[config.mk]
export PLATFORM = ihp-sg13g2
export DESIGN_NAME = dmaster_packets_to_bytes
export DESIGN_NICKNAME = d
export VERILOG_FILES = /design/src/rtl/dmaster_packets_to_bytes.sv
export SDC_FILE = /design/constraint.sdc
export NUM_CORES = 1
export LEC_CHECK = 0
export BUFFER_PORTS_ARGS = -buffer_cell sg13g2_buf_1
export CORE_MARGIN = 25
export CORE_UTILIZATION = 50
export CTS_CLUSTER_SIZE = 8
export DETAILED_ROUTE_END_ITERATION = 6
export PLACE_DENSITY_LB_ADDON = 0.25
export SETUP_SLACK_MARGIN = 0.15
export SLEW_MARGIN = 20
export SYNTH_ARGS = -nofsm -noshare
export SYNTH_HDL_FRONTEND = slang
export SYNTH_SLANG_ARGS = --single-unit
export TNS_END_PERCENT = 10
[constraint.sdc]
create_clock -name clk -period 1.4 [get_ports clk]
set_input_delay 0.28 -clock clk [delete_from_list [all_inputs] [get_ports clk]]
set_output_delay 0.28 -clock clk [all_outputs]
set_load 0.02 [all_outputs]
[src/rtl/dmaster_packets_to_bytes.sv]
// Serialises a channelised 8-bit Avalon-ST packet stream into a flat byte stream
// framed with in-band 0x7A/0x7B/0x7C markers and 0x7D escapes.
module dmaster_packets_to_bytes #(
   parameter int CHANNEL_WIDTH  = 8,
   parameter bit ENCODE_CHANNEL = 1'b1
) (
   input  logic                     clk,
   input  logic                     reset,
   output logic                     in_ready,
   input  logic                     in_valid,
   input  logic [7:0]               in_data,
   input  logic                     in_startofpacket,
   input  logic                     in_endofpacket,
   input  logic [CHANNEL_WIDTH-1:0] in_channel,
   input  logic                     out_ready,
   output logic                     out_valid,
   output logic [7:0]               out_data
);

   typedef enum logic [2:0] {
      IDLE, CH_MARK, CH_ESC, CH_VAL, SOP_MARK, EOP_MARK, D_ESC, D_VAL
   } state_t;

   state_t     state;
   logic [7:0] hold_data;
   logic [7:0] hold_channel;
   logic       hold_sop;
   logic       hold_eop;
   logic [7:0] last_channel;
   logic [7:0] channel_byte;
   logic       accept;
   logic       out_fire;

   function automatic logic is_reserved(input logic [7:0] b);
      return (b >= 8'h7A) && (b <= 8'h7D);
   endfunction

   function automatic state_t data_state(input logic [7:0] d);
      return is_reserved(d) ? D_ESC : D_VAL;
   endfunction

   function automatic state_t after_header(input logic sop, input logic eop,
                                           input logic [7:0] d);
      if (sop)
         return SOP_MARK;
      else if (eop)
         return EOP_MARK;
      else
         return data_state(d);
   endfunction

   // A header is needed on every SOP and whenever the channel differs from the last one sent.
   function automatic state_t first_state(input logic sop, input logic eop,
                                          input logic [7:0] ch, input logic [7:0] d,
                                          input logic [7:0] last);
      if (ENCODE_CHANNEL && (sop || (ch != last)))
         return CH_MARK;
      else
         return after_header(sop, eop, d);
   endfunction

   assign channel_byte = ENCODE_CHANNEL ? 8'(in_channel) : 8'h00;
   assign in_ready     = !reset && ((state == IDLE) || ((state == D_VAL) && out_ready));
   assign out_valid    = !reset && (state != IDLE);
   assign accept       = in_valid && in_ready;
   assign out_fire     = out_valid && out_ready;

   always_ff @(posedge clk) begin
      if (reset) begin
         state        <= IDLE;
         hold_data    <= 8'h00;
         hold_channel <= 8'h00;
         hold_sop     <= 1'b0;
         hold_eop     <= 1'b0;
         last_channel <= 8'h00;
      end else begin
         if (accept) begin
            hold_data    <= in_data;
            hold_channel <= channel_byte;
            hold_sop     <= in_startofpacket;
            hold_eop     <= in_endofpacket;
         end
         case (state)
            IDLE:
               if (accept)
                  state <= first_state(in_startofpacket, in_endofpacket,
                                       channel_byte, in_data, last_channel);
            CH_MARK:
               if (out_fire)
                  state <= is_reserved(hold_channel) ? CH_ESC : CH_VAL;
            CH_ESC:
               if (out_fire)
                  state <= CH_VAL;
            CH_VAL:
               if (out_fire) begin
                  last_channel <= hold_channel;
                  state        <= after_header(hold_sop, hold_eop, hold_data);
               end
            SOP_MARK:
               if (out_fire)
                  state <= hold_eop ? EOP_MARK : data_state(hold_data);
            EOP_MARK:
               if (out_fire)
                  state <= data_state(hold_data);
            D_ESC:
               if (out_fire)
                  state <= D_VAL;
            D_VAL:
               // Final byte handoff may coincide with the next beat, avoiding a bubble.
               if (out_fire) begin
                  if (accept)
                     state <= first_state(in_startofpacket, in_endofpacket,
                                          channel_byte, in_data, last_channel);
                  else
                     state <= IDLE;
               end
            default:
               state <= IDLE;
         endcase
      end
   end

   always_comb begin
      out_data = 8'h00;
      if (!reset) begin
         case (state)
            CH_MARK:  out_data = 8'h7C;
            CH_ESC:   out_data = 8'h7D;
            CH_VAL:   out_data = is_reserved(hold_channel) ? (hold_channel ^ 8'h20) : hold_channel;
            SOP_MARK: out_data = 8'h7A;
            EOP_MARK: out_data = 8'h7B;
            D_ESC:    out_data = 8'h7D;
            D_VAL:    out_data = is_reserved(hold_data) ? (hold_data ^ 8'h20) : hold_data;
            default:  out_data = 8'h00;
         endcase
      end
   end

endmodule

[ihp-sg13g2_excerpts/config.mk]
# From ihp-sg13g2/config.mk (excerpt)
# The design's config.mk overrides what is set with ?=.
export DONT_USE_CELLS += \
sg13g2_lgcp_1 \
sg13g2_sighold \
sg13g2_slgcp_1 \
sg13g2_dfrbp_2
export CORE_MARGIN ?= 17.5
export PLACE_DENSITY ?= 0.65
export MIN_ROUTING_LAYER    ?= Metal2
export MAX_ROUTING_LAYER    ?= Metal5
[ihp-sg13g2_excerpts/tech.lef]
# From ihp-sg13g2/lef/sg13g2_tech.lef (excerpt)
LAYER Metal1
  TYPE ROUTING ;
  DIRECTION HORIZONTAL ;
  PITCH 0.42 ;
  WIDTH 0.16 ;
END Metal1
LAYER Metal2
  TYPE ROUTING ;
  DIRECTION VERTICAL ;
  PITCH 0.48 ;
  WIDTH 0.20 ;
END Metal2
LAYER Metal3
  TYPE ROUTING ;
  DIRECTION HORIZONTAL ;
  PITCH 0.42 ;
  WIDTH 0.20 ;
END Metal3
LAYER Metal4
  TYPE ROUTING ;
  DIRECTION VERTICAL ;
  PITCH 0.48 ;
  WIDTH 0.20 ;
END Metal4
LAYER Metal5
  TYPE ROUTING ;
  DIRECTION HORIZONTAL ;
  PITCH 0.42 ;
  WIDTH 0.20 ;
END Metal5
# From ihp-sg13g2/lef/sg13g2_stdcell.lef (excerpt)
SITE CoreSite
  CLASS CORE ;
  SIZE 0.48 BY 3.78 ;
END CoreSite
[ihp-sg13g2_excerpts/setRC.tcl]
# From ihp-sg13g2/setRC.tcl (excerpt)
# kohm/um and pF/um, for estimates until the routed wires are extracted.
set_layer_rc -layer Metal2 -resistance 2.53519E-03 -capacitance 1.69121E-04
set_layer_rc -layer Metal3 -resistance 1.54329E-03 -capacitance 1.82832E-04
set_layer_rc -layer Metal4 -resistance 6.31424E-04 -capacitance 1.66454E-04
set_layer_rc -layer Metal5 -resistance 6.84051E-04 -capacitance 8.57431E-05
set_wire_rc -signal -resistance 2.07259E-03 -capacitance 1.73072E-04
set_wire_rc -clock -resistance 2.48603E-03 -capacitance 1.44812E-04
[ihp-sg13g2_excerpts/cells.lib]
/* Excerpt of the cell library that the flow read, with its values unchanged. Cells: for some kinds
   of gate, the type with the most total area after synthesis. Some cells of the worst setup path
   after layout are included. Delay tables are given for some arcs of that path, cut to the rows and
   columns near its slews and loads. Where several tables fit an arc's edges, the slowest sets its
   delay; tables that set no delay on this path are left out. The other tables are samples, cut to
   their first index points. Other cells, attributes and tables are omitted. */
/* ihp-sg13g2/lib/sg13g2_stdcell_typ_1p20V_25C.lib */
library (sg13g2_stdcell_typ_1p20V_25C) {
  delay_model : table_lookup;
  capacitive_load_unit (1,pf);
  leakage_power_unit : "1pW";
  time_unit : "1ns";
  voltage_unit : "1V";
  nom_temperature : 25;
  nom_voltage : 1.2;
  operating_conditions (sg13g2_stdcell_typ_1p20V_25C) {
    process : 1;
    temperature : 25;
    voltage : 1.2;
  }
  lu_table_template (TIMING_DELAY_7x7ds1) {
    variable_1 : input_net_transition;
    variable_2 : total_output_net_capacitance;
  }
  power_lut_template (passive_POWER_7x1ds1) {
    variable_1 : input_transition_time;
  }
  cell (sg13g2_a21oi_1) {
    area : 9.072;
    cell_leakage_power : 114.477;
    pin (Y) {
      direction : "output";
      function : "!((A1*A2)+B1)";
      max_capacitance : 0.3;
    }
    pin (A1) {
      direction : "input";
      capacitance : 0.00301392;
    }
    pin (A2) {
      direction : "input";
      capacitance : 0.00304949;
    }
    pin (B1) {
      direction : "input";
      capacitance : 0.00287829;
    }
  }
  cell (sg13g2_a221oi_1) {
    area : 14.5152;
    pin (Y) {
      direction : "output";
      function : "!((A1*A2)+(B1*B2)+C1)";
      max_capacitance : 0.3;
      timing () {
        related_pin : "A2";
        timing_sense : negative_unate;
        timing_type : combinational;
        when : "(A1 * B1 * !B2 * !C1)";
        cell_rise (TIMING_DELAY_7x7ds1) {
          index_1 ("0.0186, 0.0966");
          index_2 ("0.001, 0.0234, 0.039");
          values ( \
            "0.118621, 0.318279, 0.455509", \
            "0.148888, 0.349803, 0.48724" \
          );
        }
      }
    }
    pin (A1) {
      direction : "input";
      capacitance : 0.00296655;
    }
    pin (A2) {
      direction : "input";
      capacitance : 0.00300247;
    }
    pin (B1) {
      direction : "input";
      capacitance : 0.00292453;
    }
    pin (B2) {
      direction : "input";
      capacitance : 0.00302059;
    }
    pin (C1) {
      direction : "input";
      capacitance : 0.0028559;
    }
  }
  cell (sg13g2_dfrbpq_1) {
    area : 48.9888;
    cell_leakage_power : 510.516;
    pin (Q) {
      direction : "output";
      function : "IQ";
      max_capacitance : 0.3;
    }
    pin (CLK) {
      direction : "input";
      capacitance : 0.00276968;
      internal_power () {
        rise_power (passive_POWER_7x1ds1) {
          index_1 ("0.0186, 0.0966, 0.174");
          values ( \
            "0.0110468, 0.0106605, 0.0106869" \
          );
        }
      }
    }
    pin (D) {
      direction : "input";
      capacitance : 0.00141962;
    }
    pin (RESET_B) {
      direction : "input";
      capacitance : 0.00508666;
    }
    ff (IQ,IQN) {
      clear : "RESET_B'";
      clocked_on : "CLK";
      next_state : "D";
    }
  }
  cell (sg13g2_mux2_1) {
    area : 18.144;
    cell_leakage_power : 246.339;
    pin (X) {
      direction : "output";
      function : "(!S*A0)+(S*A1)";
      max_capacitance : 0.3;
    }
    pin (A0) {
      direction : "input";
      capacitance : 0.00278055;
    }
    pin (A1) {
      direction : "input";
      capacitance : 0.00288461;
    }
    pin (S) {
      direction : "input";
      capacitance : 0.00505031;
    }
  }
  cell (sg13g2_nand4_1) {
    area : 10.8864;
    pin (Y) {
      direction : "output";
      function : "!(A*B*C*D)";
      max_capacitance : 0.3;
      timing () {
        related_pin : "C";
        timing_sense : negative_unate;
        timing_type : combinational;
        cell_fall (TIMING_DELAY_7x7ds1) {
          index_1 ("0.0186, 0.0966");
          index_2 ("0.001, 0.0234");
          values ( \
            "0.0791897, 0.257114", \
            "0.10484, 0.287102" \
          );
        }
      }
    }
    pin (A) {
      direction : "input";
      capacitance : 0.00287103;
    }
    pin (B) {
      direction : "input";
      capacitance : 0.00301034;
    }
    pin (C) {
      direction : "input";
      capacitance : 0.00302907;
    }
    pin (D) {
      direction : "input";
      capacitance : 0.00299934;
    }
  }
  cell (sg13g2_nor2b_1) {
    area : 9.072;
    cell_leakage_power : 130.258;
    pin (Y) {
      direction : "output";
      function : "!(A+!B_N)";
      max_capacitance : 0.3;
    }
    pin (A) {
      direction : "input";
      capacitance : 0.00292348;
    }
    pin (B_N) {
      direction : "input";
      capacitance : 0.00226593;
    }
  }
  cell (sg13g2_nor3_2) {
    area : 16.3296;
    pin (Y) {
      direction : "output";
      function : "!(A+B+C)";
      max_capacitance : 0.6;
      timing () {
        related_pin : "C";
        timing_sense : negative_unate;
        timing_type : combinational;
        cell_rise (TIMING_DELAY_7x7ds1) {
          index_1 ("0.0186, 0.0966, 0.174");
          index_2 ("0.001, 0.0468");
          values ( \
            "0.0462979, 0.253526", \
            "0.0695274, 0.282839", \
            "0.0837911, 0.313448" \
          );
        }
      }
    }
    pin (A) {
      direction : "input";
      capacitance : 0.00575969;
    }
    pin (B) {
      direction : "input";
      capacitance : 0.0057518;
    }
    pin (C) {
      direction : "input";
      capacitance : 0.00557185;
    }
  }
  cell (sg13g2_o21ai_1) {
    area : 9.072;
    pin (Y) {
      direction : "output";
      function : "!((A1+A2)*B1)";
      max_capacitance : 0.3;
      timing () {
        related_pin : "B1";
        timing_sense : negative_unate;
        timing_type : combinational;
        when : "(!A1 * A2)";
        cell_fall (TIMING_DELAY_7x7ds1) {
          index_1 ("0.0186, 0.0966");
          index_2 ("0.001, 0.0234");
          values ( \
            "0.0305325, 0.125421", \
            "0.0513187, 0.164905" \
          );
        }
      }
    }
    pin (A1) {
      direction : "input";
      capacitance : 0.00337155;
    }
    pin (A2) {
      direction : "input";
      capacitance : 0.0033406;
    }
    pin (B1) {
      direction : "input";
      capacitance : 0.00320963;
    }
  }
  cell (sg13g2_xnor2_1) {
    area : 14.5152;
    cell_leakage_power : 194.767;
    pin (Y) {
      direction : "output";
      function : "!(A^B)";
      max_capacitance : 0.3;
    }
    pin (A) {
      direction : "input";
      capacitance : 0.00562179;
    }
    pin (B) {
      direction : "input";
      capacitance : 0.00508831;
    }
  }
}
The excerpt's cells in the synthesized netlist:

Cells by type
* dfrbpq_1: number 29, total area 1420.7 um2
* mux2_1: number 19, total area 344.7 um2
* nor2b_1: number 26, total area 235.9 um2
* a21oi_1: number 22, total area 199.6 um2
* xnor2_1: number 11, total area 159.7 um2
* o21ai_1: number 12, total area 108.9 um2
* nand4_1: number 4, total area 43.5 um2
* nor3_2: number 1, total area 16.3 um2
* a221oi_1: number 1, total area 14.5 um2
* types not in the excerpt (22): number 73, total area 722.0 um2
* total: number 198, total area 3265.8 um2

Cell delays on the worst setup path of the routed design:

Extracted parasitics: loads include the wires, and delays are computed at the effective capacitance, not at the whole load.

* path type: flip-flop to flip-flop
* clock arrival at the launching flip-flop: 0.2156 ns

Arcs
* dfrbpq_1: timing arc CLK -> Q, edge in and out rise -> rise, input wire delay 0.0000 ns, slew at the input 0.0412 ns, output load 0.0118 pF, cell delay 0.1988 ns
* nand4_1: timing arc C -> Y, edge in and out rise -> fall, input wire delay 0.0002 ns, slew at the input 0.0571 ns, output load 0.0076 pF, cell delay 0.1450 ns
* nor3_2: timing arc C -> Y, edge in and out fall -> rise, input wire delay 0.0001 ns, slew at the input 0.1194 ns, output load 0.0070 pF, cell delay 0.1022 ns
* buf_1: timing arc A -> X, edge in and out rise -> rise, input wire delay 0.0001 ns, slew at the input 0.0927 ns, output load 0.0056 pF, cell delay 0.0950 ns
* buf_2: timing arc A -> X, edge in and out rise -> rise, input wire delay 0.0001 ns, slew at the input 0.0346 ns, output load 0.0085 pF, cell delay 0.0753 ns
* buf_1: timing arc A -> X, edge in and out rise -> rise, input wire delay 0.0001 ns, slew at the input 0.0293 ns, output load 0.0050 pF, cell delay 0.0659 ns
* buf_1: timing arc A -> X, edge in and out rise -> rise, input wire delay 0.0001 ns, slew at the input 0.0299 ns, output load 0.0041 pF, cell delay 0.0637 ns
* buf_1: timing arc A -> X, edge in and out rise -> rise, input wire delay 0.0000 ns, slew at the input 0.0268 ns, output load 0.0039 pF, cell delay 0.0617 ns
* buf_1: timing arc A -> X, edge in and out rise -> rise, input wire delay 0.0000 ns, slew at the input 0.0258 ns, output load 0.0056 pF, cell delay 0.0663 ns
* buf_1: timing arc A -> X, edge in and out rise -> rise, input wire delay 0.0001 ns, slew at the input 0.0322 ns, output load 0.0054 pF, cell delay 0.0684 ns
* o21ai_1: timing arc B1 -> Y, edge in and out rise -> fall, input wire delay 0.0000 ns, slew at the input 0.0316 ns, output load 0.0052 pF, cell delay 0.0522 ns
* a221oi_1: timing arc A2 -> Y, edge in and out fall -> rise, input wire delay 0.0000 ns, slew at the input 0.0542 ns, output load 0.0042 pF, cell delay 0.1612 ns
* a21oi_1: timing arc A2 -> Y, edge in and out rise -> fall, input wire delay 0.0000 ns, slew at the input 0.1225 ns, output load 0.0041 pF, cell delay 0.0939 ns

* arrival: 1.4660 ns
* required time: 1.4955 ns
* slack: 0.0294 ns

==> flow_summary_export.csv <==
group,metric,value,unit
status,status,"complete, no violations",
clock_network,root_buffer,"buf_4",
job,maxCapViolations,0,
grt,antenna_found_initial,0,
floorplanning,tap-cell-count,0,
synthesis,synth_ff_type,"dfrbpq_1",
synthesis,postSynthCellCount,198,
layout,nFillCells,315,
timing,hold_viol,0,
clock_network,clkTransAtPathRegs,40,ps
power_and_ir_drop,power-per-cell-area,499,nW/µm²
grt,grt_usage,5.18,%
routing,metal2_length,3260,µm
timing,slew-limit-headroom,91.6,%
layout,final_nets,302,
power_and_ir_drop,power_leakage,148,nW
routing,wirelength,6370,µm
routing,drt-initial-drc-count,87,
timing,setup_violations,0,
synthesis,seq_area_frac_synth,43.5,%
routing,wl_per_cell,22.7,µm
placement,gp_congestion,0.547,
clock_network,cts_buffer_depth,2,
timing,tightest_slew,212,ps
floorplanning,initial_utilization,53.9,%
routing,wl_metal4,210,µm
setup_path,worstPathMaxFanout,3,
layout,num_antenna_cells,0,
grt,globalRouteOverflowTotal,0,
setup_path,worstSetupPathType,"reg2reg",
floorplanning,dieWidth,131,µm
synthesis,ys_ff_latch,29,
synthesis,synth_commonest_cells,"dfrbpq_1 (29), nor2b_1 (26), a21oi_1 (22)",
routing,drt-pass1-iter-count,4,
timing,fanout_violations,0,
synthesis,yosys.area.top_type,"dfrbpq_1",
layout,drive_gt1_share,18.1,%
timing,skew,6.25,ps
clock_network,htreeDepth,3,
layout,area_delta_synth_final,23.4,%
hold_path,hold_class,"in2reg",
routing,vias,1552,
synthesis,synth_top_area_share,43.5,%
synthesis,synthesis.area,3270,µm²
power_and_ir_drop,ir_drop,3.51,mV
setup_path,cp.arrival,1470,ps
clock_network,cts.sinks,29,
placement,place_hpwl,4890,µm
synthesis,yosys_warnings,1,
floorplanning,row_count,20,
grt,grt_pass1_wl,10000,µm
floorplanning,core,6060,µm²
grt,grt_max_degree,9,
floorplanning,die_area,17100,µm²
clock_network,cts_tree,"done",
routing,metal3_length,2880,µm
placement,port_buffers,31,
routing,ant_nets,0,
timing,fin_crit,1370,ps
power_and_ir_drop,total_power,0.00201,W
routing,drc,0,
setup_path,worstPathRequired,1500,ps
layout,final_cells,281,
synthesis,post-synth-top-count-cell,"dfrbpq_1",
synthesis,synth_cell_types,31,
synthesis,synthTopCellsByArea,"dfrbpq_1 (44%), mux2_1 (11%), nor2b_1 (7.2%)",
floorplanning,die_h,131,µm
setup_path,worstSetupStartpointType,"register",
clock_network,clk_latency,220,ps
routing,viasPerCell,5.52,
timing,rsz0062_at_grt,"yes",
placement,dp.cells,261,
timing,slew_violations,0,
clock_network,cts_hold_buf,0,
synthesis,synth.avg_cell_area,16.5,µm²
clock_network,numCtsBuffers,9,
timing,fmax,730,MHz
grt,grt_pass1_vias,1617,
floorplanning,io_pins,32,
setup_path,cp-end-kind,"register",
timing,fin_crit_sh,97.9,%
-- flip-flops by register name (all words and copies together) (netlist names) --
signal,cells
state,3
hold_sop,1
hold_data,8
hold_channel,8
last_channel,8
hold_eop,1
-- final cells by class --
class / instances / area [µm²] / share of cell area, %
multi-input cells: 146 / 1640 / 40.8
flip-flops and latches: 29 / 1430 / 35.5
repair buffers: 56 / 543 / 13.5
tie cells: 29 / 210 / 5.22
clock buffers: 9 / 131 / 3.24
inverters: 9 / 56.2 / 1.40
clock inverters: 3 / 16.3 / 0.405
-- report_power, final --
part,internal (W),switching [W]
clock,0.000241,0.000207
combinational,0.000158,0.000159
sequential,0.00121,0.0000403
total,0.00161,0.000406
-- critical path, stage by stage (launching register included) --
cell and delay, ps:
dfrbpq_1 200, nand4_1 140, nor3_2 100, buf_1 100, buf_2 80, buf_1 70
buf_1 60, buf_1 60, buf_1 70, buf_1 70, o21ai_1 50, a221oi_1 160
a21oi_1 90
-- final timing paths --
check	depth (start not counted)	from	slack (ps)	to
hold reg to reg	2	hold_channel[0]	320	last_channel[0]
setup reg to reg	12	hold_data[5]	30	state[0]
hold / removal	2	in_data[0]	260	hold_data[0]
setup / recovery	12	hold_data[5]	30	state[0]
-- per-layer routing --
layer / track usage (%) / vias to the layer above / share of wire, %
Metal5: 0 / - / 0.36
Metal4: 0.184 / 2 / 3.3
Metal3: 8.40 / 41 / 45
Metal2: 12.6 / 681 / 51
Metal1: - / 828 / -
-- cell usage in the layout, fill, tap and decap left out, drive strengths merged --
| cell | count |
|---|---|
| nor3 | 5 |
| a221oi | 1 |
| nor2b | 26 |
| and2 | 3 |
| and4 | 2 |
| buf | 65 |
| nor4 | 3 |
| mux2 | 19 |
| nand3 | 2 |
| nand2b | 5 |
| tiehi | 29 |
| nand2 | 6 |
| inv | 12 |
| a22oi | 3 |
| a21o | 1 |
| a21oi | 22 |
| o21ai | 12 |
| or2 | 2 |
| nand4 | 4 |
| dfrbpq | 29 |
| xnor2 | 11 |
| or4 | 1 |
| nor2 | 18 |
-- stage by stage --
stage	TNS [ps]	hold WS [ps]	cell area, µm²	utilization (%)	setup slack, ps
2_1_floorplan	0	283	3470	-	253
3_3_place_gp	0	305	3640	60.1	166
3_5_place_dp	0	306	3640	60.1	152
4_1_cts	0	248	3890	64.3	85.9
5_1_grt	-108	235	4030	66.5	-76.8
6_report	0	263	4030	66.5	29.4
-- what timing repair did --
item	4_1_cts	5_1_grt
endpoints found under the setup margin	8	11
pin swaps	3	10
gates cloned	0	0
resized for setup	17	25
hold endpoints to repair	0	0
setup buffers	7	1
-- kinds of logic after synthesis --
logic type	after synthesis	share of synthesized area [%]
XOR/XNOR	11	4.89
flip-flops	29	43.5
buffers and inverters	22	7.83
other	1	0.222
AO/OA/AOI/OAI	39	11.3
multiplexers	19	10.6
AND/OR/NAND/NOR	77	21.7
No activity file was read; power rests on OpenSTA's default activity.
